==> src/rtl/permutation_result_collector.sv <==
// Sums each bot's per-permutation results into one series total and queues totals in a show-ahead FIFO.
// Optional count checking is built when PERMUTATION_COLLECTOR_COUNT_CHECK_EN is defined.
module permutation_result_collector #(
  parameter int RESULT_WIDTH       = 48,
  parameter int SUM_WIDTH          = 54,
  parameter int SERIES_LENGTH      = 42,
  parameter int DEPTH_LOG2         = 4,
  parameter int ALMOST_FULL_MARGIN = 4
) (
  input  logic                    clk,
  input  logic                    rst,
  input  logic [RESULT_WIDTH-1:0] resultIn,
  input  logic                    resultInValid,
  input  logic                    botSeriesFinished,
  output logic                    slowDown,
  output logic [SUM_WIDTH-1:0]    seriesSum,
  output logic                    seriesSumValid,
  input  logic                    readSeriesSum,
  output logic [15:0]             seriesCount,
  output logic                    overflowError,
  output logic                    countError
);

  localparam int DEPTH     = 1 << DEPTH_LOG2;
  localparam int THRESHOLD = DEPTH - ALMOST_FULL_MARGIN;

  logic [RESULT_WIDTH-1:0] s1_data;
  logic                    s1_valid;
  logic                    s1_finish;
  logic [SUM_WIDTH-1:0]    acc;
  logic [SUM_WIDTH-1:0]    sum_next;
  logic [15:0]             series_count;
  logic [15:0]             count_inc;
  logic                    s1_close;
  logic [SUM_WIDTH-1:0]    s2_data;
  logic                    s2_valid;

  assign sum_next  = acc + SUM_WIDTH'(s1_data);
  assign count_inc = (series_count == 16'hFFFF) ? series_count : series_count + 16'd1;
  assign s1_close  = s1_valid & s1_finish;

  // The closing element resets acc/count in the same cycle so a following series loses nothing.
  always_ff @(posedge clk) begin
    if (rst) begin
      s1_data      <= '0;
      s1_valid     <= 1'b0;
      s1_finish    <= 1'b0;
      acc          <= '0;
      series_count <= '0;
      s2_data      <= '0;
      s2_valid     <= 1'b0;
    end else begin
      s1_data   <= resultIn;
      s1_valid  <= resultInValid;
      s1_finish <= resultInValid & botSeriesFinished;
      s2_valid  <= s1_close;
      if (s1_close) begin
        s2_data      <= sum_next;
        acc          <= '0;
        series_count <= '0;
      end else if (s1_valid) begin
        acc          <= sum_next;
        series_count <= count_inc;
      end
    end
  end

  // Output handshake: seriesSum is valid whenever seriesSumValid=1; a cycle with
  // readSeriesSum=1 and seriesSumValid=1 pops the head, otherwise readSeriesSum is ignored.
  logic [SUM_WIDTH-1:0]  mem [DEPTH];
  logic [DEPTH_LOG2:0]   wr_ptr;
  logic [DEPTH_LOG2:0]   rd_ptr;
  logic [DEPTH_LOG2:0]   occupancy;
  logic                  empty;
  logic                  full;
  logic                  pop;
  logic                  push;
  logic                  pending;
  logic [DEPTH_LOG2+1:0] fill;
  logic                  near_full;

  assign occupancy = wr_ptr - rd_ptr;
  assign empty     = (wr_ptr == rd_ptr);
  assign full      = (wr_ptr[DEPTH_LOG2] != rd_ptr[DEPTH_LOG2]) &&
                     (wr_ptr[DEPTH_LOG2-1:0] == rd_ptr[DEPTH_LOG2-1:0]);
  assign pop       = readSeriesSum & ~empty;
  assign push      = s2_valid & (~full | pop);
  assign pending   = (series_count != 16'd0) | s1_valid | s2_valid;
  assign fill      = {1'b0, occupancy} + {{(DEPTH_LOG2+1){1'b0}}, pending};
  assign near_full = (int'(fill) >= THRESHOLD);

  always_ff @(posedge clk) begin
    if (push) mem[wr_ptr[DEPTH_LOG2-1:0]] <= s2_data;
  end

  always_ff @(posedge clk) begin
    if (rst) begin
      wr_ptr        <= '0;
      rd_ptr        <= '0;
      overflowError <= 1'b0;
      slowDown      <= 1'b0;
    end else begin
      if (push) wr_ptr <= wr_ptr + 1'b1;
      if (pop)  rd_ptr <= rd_ptr + 1'b1;
      if (s2_valid & full & ~pop) overflowError <= 1'b1;
      slowDown <= near_full;
    end
  end

  assign seriesSum      = empty ? '0 : mem[rd_ptr[DEPTH_LOG2-1:0]];
  assign seriesSumValid = ~empty;
  assign seriesCount    = series_count;

`ifdef PERMUTATION_COLLECTOR_COUNT_CHECK_EN
  // count_inc is the final count including the closing element.
  always_ff @(posedge clk) begin
    if (rst) begin
      countError <= 1'b0;
    end else if (s1_close && (count_inc != 16'(SERIES_LENGTH))) begin
      countError <= 1'b1;
    end
  end
`else
  assign countError = 1'b0;
`endif

endmodule

==> config.mk <==
export PLATFORM = asap7
export DESIGN_NAME = permutation_result_collector
export DESIGN_NICKNAME = d
export VERILOG_FILES = /design/src/rtl/permutation_result_collector.sv
export SDC_FILE = /design/constraint.sdc
export NUM_CORES = 1
export LEC_CHECK = 0
export BUFFER_PORTS_ARGS = -buffer_cell BUFx3_ASAP7_75t_R
export CAP_MARGIN = 0
export CORE_MARGIN = 1.5
export CORE_UTILIZATION = 59
export CORNER = BC
export CTS_BUF_LIST = BUFx2_ASAP7_75t_R BUFx4_ASAP7_75t_R BUFx8_ASAP7_75t_R
export DETAILED_ROUTE_END_ITERATION = 10
export PLACE_DENSITY = 0.78
export SLEW_MARGIN = 10
export SYNTH_ARGS = -nofsm -noshare
export SYNTH_HDL_FRONTEND = slang
export SYNTH_SLANG_ARGS = --single-unit
==> constraint.sdc <==
# times in ps, capacitances in fF
create_clock -name clk -period 670 [get_ports clk]
set_clock_uncertainty 15 [all_clocks]
set_input_delay 100.5 -clock clk [delete_from_list [all_inputs] [get_ports clk]]
set_output_delay 100.5 -clock clk [all_outputs]
set_load 5 [all_outputs]
==> flow_summary.ini, run 1 <==
[cells_and_area]
fillers = 6434
drive_above_1_share_pct = 32.51
final_util_pct = 60.71
n_antenna_cell = 0
fin_nets = 5771
multi_input_area_um2 = 398.7
syn2layout_area_growth_pct = 2.217
register_area_um2 = 307.7

[routing]
via_per_inst = 8.556
drt.antenna.violating_nets = 0
drc_errors = 0
drtIter0Drc = 1253
wl_um = 17350
first_pass_iters = 4
vias = 52590
wl_per_cell_um = 2.822

[floorplanning]
num_rows = 133
die_area_um2 = 1527
initial_utilization_pct = 59.39
core_area_um2 = 1293
die_h_um = 39.08
die_w_um = 39.08
ios = 127

[logic_synthesis]
syn_inst = 5974
synth_nets = 6030
yosys-top-cells-count = DFFHQNx1, NAND2x1, OA21x2
synth_top_flop_cell = DFFHQNx1
synth_warnings = 1
synth_top_cell_area_share_pct = 40.05
synth-seq-area-share_pct = 40.05
async_flop_share_pct = 0
post_synth_main_area_contributors = DFFHQNx1, NAND2x1, OA21x2, OA211x2, AOI21x1
ys_seq_elements = 1055
yosysTopAreaCell = DFFHQNx1
synth.cell_area_um2 = 768.1
synth.distinct_cells = 54
avgSynthCellArea_um2 = 0.1286
synth_most_common_cell = DFFHQNx1

[min_path]
hp-class = in -> reg

[sta]
fmax_ghz = 1.599
setup_slack_ps = 44.49
fin_crit_sh_pct = 93.36
rsz0062_at_grt = no
relSlewSlack_pct = 11.40
max_slew.worst_pin.slew_ps = 283.5
hold_viol_final = 0
fin_tns_setup_ps = 0
period_minus_slack_ps = 625.5
setup-violations-final = 0
slew_violations = 0

[clock_tree]
clk_pin_slew_worst_paths_ps = 12
clock-root-buffer = BUFx8
cts_made_buffers = 117
numClockSinks = 1055
cts_tree = done
htree_num_levels = 3
cts_buffer_depth = 3
ctsHoldBuffers = 0
post_cts.resized_instances = 0
post-cts-setup-buffer-count = 0
clk-insertion-delay-late_ps = 79

[global_route]
grt_pass1_wl_um = 25990
grt_pass1_vias = 46400
grt_start_max_net_pins = 119
grt.total_usage_pct = 13.23
grt_overflow_total = 0

[worst_setup_path]
cp.required_ps = 555
crit_chain = INVx3 > BUFx6f > BUFx3 > OA211x2 > OR3x1 > OA211x2 > OA21x2 > BUFx3
start_kind = register
end_kind = primary output
setup.worst_path.class = reg -> out
path_max_fanout = 70
worstPathArrival_ps = 510
worst_path_max_delay_cell = DFFHQNx3
path_buf_inv = 4
slowest_delay_ps = 98
critical_path.top_delay_family = buffers and inverters

[run]
drv_cap = 0

[placed_design]
place.detailed.hpwl_um = 10320
place.gp.congestion = 0.5794
portBuffers = 125
place_ws_ps = 149.6

[pwr]
leakage_nw = 586.4
power_density_nw_per_um2 = 6231
irDropWorstVdd_v = 0.002579

[outcome]
status = finished, final reports clean
==> sequential cells by signal, summed over array words and instances, names as in the netlist, named ones only <==
signal         count
acc               54
s1_data           48
s2_valid           1
rd_ptr             5
slowDown           1
wr_ptr             5
mem              864
s1_valid           1
s2_data           54
overflowError      1
s1_finish          1
seriesCount       16
==> through the flow <==
step           instances  area [um2]  power, mW  hold slack [ps]
2_1_floorplan       5974       768.1      2.959            19.70
5_1_grt             6147       785.2      4.987            6.689
3_5_place_dp        5929       754.5      3.011            20.82
6_report            6147       785.2      4.892            15.89
3_3_place_gp        5929       754.5      3.008            20.48
4_1_cts             6147       785.2      4.892            3.568
==> path summary, 6_finish.rpt <==
check                         start       endpoint  slack, ps  depth (start not counted)
setup / recovery           register  seriesSum[10]         44                          8
hold / removal    botSeriesFinished      s1_finish         16                          2
setup reg to reg          wr_ptr[3]    mem[10][42]        197                          9
hold reg to reg          mem[2][47]     mem[2][47]         21                          1
==> power breakdown <==
group          internal (mW)  switching (mW)  total [mW]
Sequential              2.46          0.0658        2.52
Clock                   1.09           0.863        1.95
Combinational          0.237           0.179       0.417
Total                   3.78            1.11        4.89
==> layer usage <==
metal	wire [um]	vias up	global-route usage, %
M5	333	4	2.097
M7	0	-	0
M6	0	0	0
M1	-	19680	-
M2	6422	29100	32.09
M4	2189	325	3.155
M3	8398	3478	26.99
==> cells in the final DEF (no fill, tap or decap), types with 5 or more instances in the layout <==
master	netlist	final
XNOR2x2	53	53
XNOR2x1	10	10
NOR2x1	29	27
BUFx3	36	161
AOI21x1	407	407
INVx3	0	7
OA31x2	5	5
AO32x1	5	5
AO22x1	17	17
BUFx8	0	146
AND2x4	2	6
INVx2	1	13
OR4x1	14	14
OA211x2	465	465
AND3x1	474	472
XOR2x2	60	60
INVx1	464	460
OR2x2	59	59
OAI21x1	105	105
DFFHQNx1	1055	1051
BUFx2	521	55
NAND2x2	8	11
NAND2x1	921	918
OA21x2	588	588
NOR3x1	5	5
OA22x2	11	11
AND4x1	31	31
AO21x1	128	128
AND2x2	155	151
AOI211x1	5	5
OR3x1	206	205
OAI22x1	39	39
BUFx6f	5	26
MAJx2	40	40
==> layout make-up <==
class	instances	share of cell area, %
tie cells	1	0.005571
clock inverters	17	0.1467
clock buffers	201	3.764
well taps	333	1.237
repair buffers	187	2.277
inverters	465	2.602
multi-input cells	3888	50.77
flip-flops and latches	1055	39.19
==> kinds of logic (layout without fill, tap and decap cells) <==
group                    Yosys count  count (layout)  synth area share, %
XOR/XNOR                         125             125                2.633
AND/OR/NAND/NOR                 1920            1920                22.15
AO/OA/AOI/OAI                   1800            1800                26.25
buffers and inverters           1030             870                8.145
adder cells (fa/ha/maj)           43              43               0.7630
other                              1               1             0.005694
flip-flops                      1055            1055                40.05
Power figures use the tool's default switching activity.
==> run 2: changes to the inputs <==
==> constraint.sdc (replaced) <==
# times in ps, capacitances in fF
create_clock -name clk -period 670 [get_ports clk]
set_clock_uncertainty 15 [all_clocks]
set_input_delay 33.5 -clock clk [delete_from_list [all_inputs] [get_ports clk]]
set_output_delay 33.5 -clock clk [all_outputs]
set_load 5 [all_outputs]
==> run 2 against run 1 <==
Effect of this change:
- hold slack worse by 6.8 ps
- non-clock buffer count is 289 higher
- sequential share of layout area decreased by 1.0 points
- critical path type unchanged
- critical endpoint is now seriesSum[25]
- clock-buffer cell count is 5 lower
==> flow_summary.ini, run 2 (synthesized netlist as in run 1, its figures left out) <==
[clock_tree]
htree_num_levels = 3
clk_pin_slew_worst_paths_ps = 12
post-cts-setup-buffer-count = 0
cts_buffer_depth = 3
cts_made_buffers = 118
clk-insertion-delay-late_ps = 82
clock-root-buffer = BUFx8
numClockSinks = 1055
cts_tree = done
ctsHoldBuffers = 303
post_cts.resized_instances = 0

[min_path]
min_from = resultIn[6]
hp-class = in -> reg

[worst_setup_path]
r2r-start = wr_ptr[3]
start_kind = register
slowest_delay_ps = 99
setup.worst_path.class = reg -> out
crit_chain = BUFx3 > OA211x2 > OR3x1 > OA211x2 > OA21x2 > BUFx3
worstPathArrival_ps = 459
end_kind = primary output
worst_path_max_delay_cell = DFFHQNx3
cp.required_ps = 622
path_max_fanout = 67
path_buf_inv = 2
critical_path.top_delay_family = compound AO/OA/AOI/OAI gates

[pwr]
p_comb_share_pct = 9.1
p_clk_share_pct = 40.3
power_density_nw_per_um2 = 6176
seq_power_share_pct = 50.7
leakage_nw = 598.2
irDropWorstVdd_v = 0.002398
internal_power_mw = 3.846
power.switching_mw = 1.135
swShare_pct = 22.79

[floorplanning]
initial_utilization_pct = 59.39
die_area_um2 = 1527
num_rows = 133
die_w_um = 39.08
ios = 127
die_h_um = 39.08
core_area_um2 = 1293

[run]
drv_cap = 0

[placed_design]
dpl.cell_count = 5915
portBuffers = 125
place_ws_ps = 187.5
dpl-instance-area_um2 = 752.9
place.detailed.hpwl_um = 9997
place.gp.congestion = 0.5777

[routing]
drtIter0Drc = 1397
dr_wl_m4_um = 2154
drt.antenna.violating_nets = 0
vias = 54420
via_per_inst = 8.453
wl_per_cell_um = 2.734
wl_m2_um = 6524
drc_errors = 0
first_pass_iters = 4
wl_um = 17600
wl_m3_um = 8566

[sta]
fin_tns_setup_ps = 0
setup-violations-final = 0
setup_slack_ps = 162.4
rsz0062_at_grt = no
relSlewSlack_pct = 18.07
fmax_ghz = 1.970
period_minus_slack_ps = 507.6
slew_violations = 0
max_slew.worst_pin.slew_ps = 262.2
fin_crit_sh_pct = 75.76
hold_viol_final = 0

[cells_and_area]
register_area_um2 = 307.7
multi_input_area_um2 = 398.7
syn2layout_area_growth_pct = 5.015
layout_common_cells = DFFHQNx1, NAND2x1, OA21x2, AND3x1, OA211x2
drive_above_1_share_pct = 35.72
final_util_pct = 62.37
fillers = 6415
design_area_um2 = 806.7
largest_reg_flops = 864
n_antenna_cell = 0
layout_commonest_cell = DFFHQNx1
layoutNonFillerInstCount = 6438
fin_nets = 6061

[global_route]
grt.total_usage_pct = 13.41
grt_start_max_net_pins = 115
grt_pass1_wl_um = 26480
grt_pass1_vias = 47850
grt_overflow_total = 0

[outcome]
status = finished, final reports clean
[run 2: cell types whose count changed in the layout (fill, tap and decap cells not counted), sizes merged]
cell	delta
BUF	+284
INV	+7
[run 2: metrics by stage]
step                      hold WS [ps]  total power [mW]
after floorplan                  17.96             2.959
after global placement           20.49             3.004
after detailed placement         20.88             3.008
after CTS                       0.9520             4.973
after global routing             3.101             5.072
final                            9.059             4.982
[run 2: final timing paths]
check                       end  slack (ps)  depth (start not counted)
hold reg to reg      mem[2][11]          21                          1
hold / removal       s1_data[6]           9                          7
setup / recovery  seriesSum[25]         162                          6
setup reg to reg     mem[4][50]         171                          9
[run 2: worst register-to-register path, stage delays in order (launching register included)]
cell,delay (ps)
DFFHQNx1,69
XNOR2x1,24
AND4x1,34
AND3x1,25
OR2x2,19
INVx1,10
AND3x4,72
NAND2x2,127
BUFx6f,45
OA21x2,50
[run 2: power by group through the flow]
stage | sequential [mW] | clock, mW | combinational, mW
after global routing | 2.53 | 2.08 | 0.468
after global placement | 2.60 | 0 | 0.406
final | 2.52 | 2.01 | 0.452
after floorplan | 2.58 | 0 | 0.378
after CTS | 2.52 | 2.00 | 0.447
after detailed placement | 2.60 | 0 | 0.409
[run 2: cell type report]
| type | count | area share (%) |
|---|---|---|
| multi-input combinational | 3888 | 49.42 |
| tie | 1 | 0.005422 |
| timing repair buffer | 476 | 4.759 |
| tap | 333 | 1.204 |
| inverter | 465 | 2.532 |
| sequential | 1055 | 38.15 |
| clock inverter | 24 | 0.2079 |
| clock buffer | 196 | 3.720 |
[run 2: per-layer routing]
layer / track usage [%] / vias up / share of wire [%]
M6: 0.05222 / 0 / 0.040
M7: 0 / - / 0
M5: 2.157 / 2 / 2.0
M4: 2.804 / 330 / 12
M3: 27.41 / 3689 / 49
M1: - / 20260 / -
M2: 32.76 / 30140 / 37
==> run 3: changes to the inputs <==
--- a/config.mk
+++ b/config.mk
@@ -5,6 +5,7 @@
 export SDC_FILE = /design/constraint.sdc
 export NUM_CORES = 1
 export LEC_CHECK = 0
+export ABC_AREA = 1
 export BUFFER_PORTS_ARGS = -buffer_cell BUFx3_ASAP7_75t_R
 export CAP_MARGIN = 0
 export CORE_MARGIN = 1.5
==> constraint.sdc (replaced) <==
# times in ps, capacitances in fF
create_clock -name clk -period 530 [get_ports clk]
set_clock_uncertainty 15 [all_clocks]
set_input_delay 26.5 -clock clk [delete_from_list [all_inputs] [get_ports clk]]
set_output_delay 26.5 -clock clk [all_outputs]
set_load 5 [all_outputs]
==> run 3 against run 2 <==
Effect of this change:
- the flow now finishes with violations (slew limit)
- total power is 22% higher
- cell count is 9.9% higher
- sequential cell count stayed put
- critical path depth is 2 higher
- synthesized cell count is 9.6% higher
- clock power is 28% higher
- via count is 7.4% higher
- routed wire length is 10% higher
- register-to-register slack worse by 110 ps
- largest cell class unchanged
- highest routed layer unchanged
==> flow_summary.ini, run 3 <==
[sta]
setup-violations-final = 0
period_minus_slack_ps = 520.4
fmax_ghz = 1.922
relSlewSlack_pct = -2.062
slew_violations = 11
rsz0062_at_grt = no
fin_crit_sh_pct = 98.19
setup_slack_ps = 9.577
max_slew.worst_pin.slew_ps = 326.6
whs_ps = 12.85
hold_viol_final = 0
fin_tns_setup_ps = 0

[logic_synthesis]
synth.distinct_cells = 37
async_flop_share_pct = 0
synth_warnings = 1
synth_most_common_cell = OAI21x1
synth_top_cell_area_share_pct = 37.63
synth_top_flop_cell = DFFHQNx1
avgSynthCellArea_um2 = 0.1248
ys_seq_elements = 1055
post_synth_main_area_contributors = DFFHQNx1, OAI21x1, AO21x1, OA21x2, NAND2x1
syn_inst = 6549
synth_nets = 6605
yosys-top-cells-count = OAI21x1, DFFHQNx1, AO21x1
synth-seq-area-share_pct = 37.63
yosysTopAreaCell = DFFHQNx1
synth.cell_area_um2 = 817.6

[cells_and_area]
n_antenna_cell = 0
layout_commonest_cell = OAI21x1
layout_common_cells = OAI21x1, DFFHQNx1, AO21x1, INVx1, OA21x2
fillers = 6754
largest_reg_flops = 864
fin_nets = 6688
syn2layout_area_growth_pct = 5.521
multi_input_area_um2 = 429.8
register_area_um2 = 307.7
drive_above_1_share_pct = 24.97
design_area_um2 = 862.7

[worst_setup_path]
r2r_cells = 11
crit_path_frequent_cell = OA21x2
crit_chain = INVx3 > BUFx24 > OA21x2 > OA21x2 > OA21x2 > OA21x2 > OA21x2 > BUFx3
setup.worst_path.class = reg -> out
cp.required_ps = 489
end_kind = primary output
path_max_fanout = 100
worst_path_max_delay_cell = DFFHQNx3
worstPathArrival_ps = 479
slowest_delay_ps = 84
start_kind = register

[placed_design]
place_ws_ps = 88.91
place.gp.congestion = 0.5941
dpl-instance-area_um2 = 807.5
portBuffers = 125
place.detailed.hpwl_um = 11610

[floorplanning]
die_h_um = 40.22
num_rows = 137
die_w_um = 40.22
core_area_um2 = 1376
initial_utilization_pct = 59.40
ios = 127
die_area_um2 = 1618

[clock_tree]
clk_pin_slew_worst_paths_ps = 12
htree_num_levels = 3
cts_buffer_depth = 3
clock-root-buffer = BUFx8
cts_made_buffers = 118
numClockSinks = 1055
clk-insertion-delay-late_ps = 81
post_cts.resized_instances = 0
cts_tree = done

[min_path]
hold_path_depth = 8
hp-class = in -> reg

[global_route]
grt.total_usage_pct = 14.09
grt_start_max_net_pins = 131
grt_overflow_total = 0
grt_pass1_wl_um = 29260
grt_pass1_vias = 52050

[pwr]
internal_power_mw = 4.686
swShare_pct = 23.09
p_clk_share_pct = 42.4
power.switching_mw = 1.407
leakage_nw = 594.4
power_density_nw_per_um2 = 7063
irDropWorstVdd_v = 0.002670
seq_power_share_pct = 50.6
p_comb_share_pct = 7.0

[routing]
drc_errors = 0
drtIter0Drc = 1004
drt.antenna.violating_nets = 0
wl_um = 19420
first_pass_iters = 4
wl_m2_um = 6888
wl_per_cell_um = 2.744
via_per_inst = 8.259
wl_m3_um = 9757
dr_wl_m4_um = 2360
vias = 58440

[outcome]
status = complete, but fails checks
violations = slew limit

[run]
drv_cap = 0
run 3: cell types whose count changed in the layout (fill, tap and decap cells not counted), sizes merged, moves of 37 or more:
cell,delta
OAI21,+1341
AO21,+710
NAND2,-495
OA211,-462
AND3,-457
INV,+357
OR3,-209
AOI21,-179
NOR2,+157
AND2,-71
BUF,+68
OA21,+60
MAJ,-40
OR2,-37
run 3: path summary, 6_finish.rpt:
kind                         from               to  slack, ps
hold reg to reg   seriesCount[13]  seriesCount[13]         26
setup reg to reg        wr_ptr[3]       mem[5][42]         62
hold / removal       resultIn[37]      s1_data[37]         13
setup / recovery         register    seriesSum[12]         10
run 3: area by class of cell:
type	count	area share (%)
tap	343	1.159
tie	1	0.005070
timing repair buffer	542	5.356
clock buffer	198	3.531
inverter	824	4.217
multi-input combinational	4090	49.82
clock inverter	23	0.2417
sequential	1055	35.67
run 3: routing by layer:
metal / GRT usage, % / share of wire (%)
M4: 2.878 / 12
M5: 2.364 / 2.1
M3: 29.92 / 50
M2: 33.08 / 35
M7: 0 / 0
M6: 0 / 0.036
run 3: through the flow:
stage | total power, mW | std cells | utilization, %
6_report | 6.094 | 7076 | 62.68
5_1_grt | 6.203 | 7076 | 62.68
4_1_cts | 6.078 | 7076 | 62.68
3_5_place_dp | 3.547 | 6544 | 58.67
3_3_place_gp | 3.544 | 6544 | 58.67
2_1_floorplan | 3.497 | 6549 | -
run 3: logic make-up (layout without fill, tap and decap cells):
group | count (synthesis) | in the layout | synth area share, %
compound gates | 3197 | 3197 | 41.58
xor+xnor | 117 | 117 | 2.299
fa+ha+maj | 3 | 3 | 0.07490
buf+inv | 1403 | 1587 | 9.849
flops | 1055 | 1055 | 37.63
other cells | 1 | 1 | 0.005350
simple gates | 773 | 773 | 8.567
run 3: power groups by stage:
stage               registers (mW)  clock network, mW  logic (mW)
finish                        3.08               2.58       0.426
floorplan                     3.16                  0       0.341
global placement              3.18                  0       0.366
global route                  3.08               2.68       0.440
detailed placement            3.18                  0       0.368
CTS                           3.08               2.58       0.418
run 3: worst max-delay path, delay by kind of cell (launching register included):
family / cells / cell delay [ps]
buf+inv: 3 / 134
compound gates: 5 / 108
flops: 1 / 84
run 3: what timing repair did:
action,CTS,global route
hold buffers,311,0
endpoints found under the hold margin,75,0
setup buffers,0,0
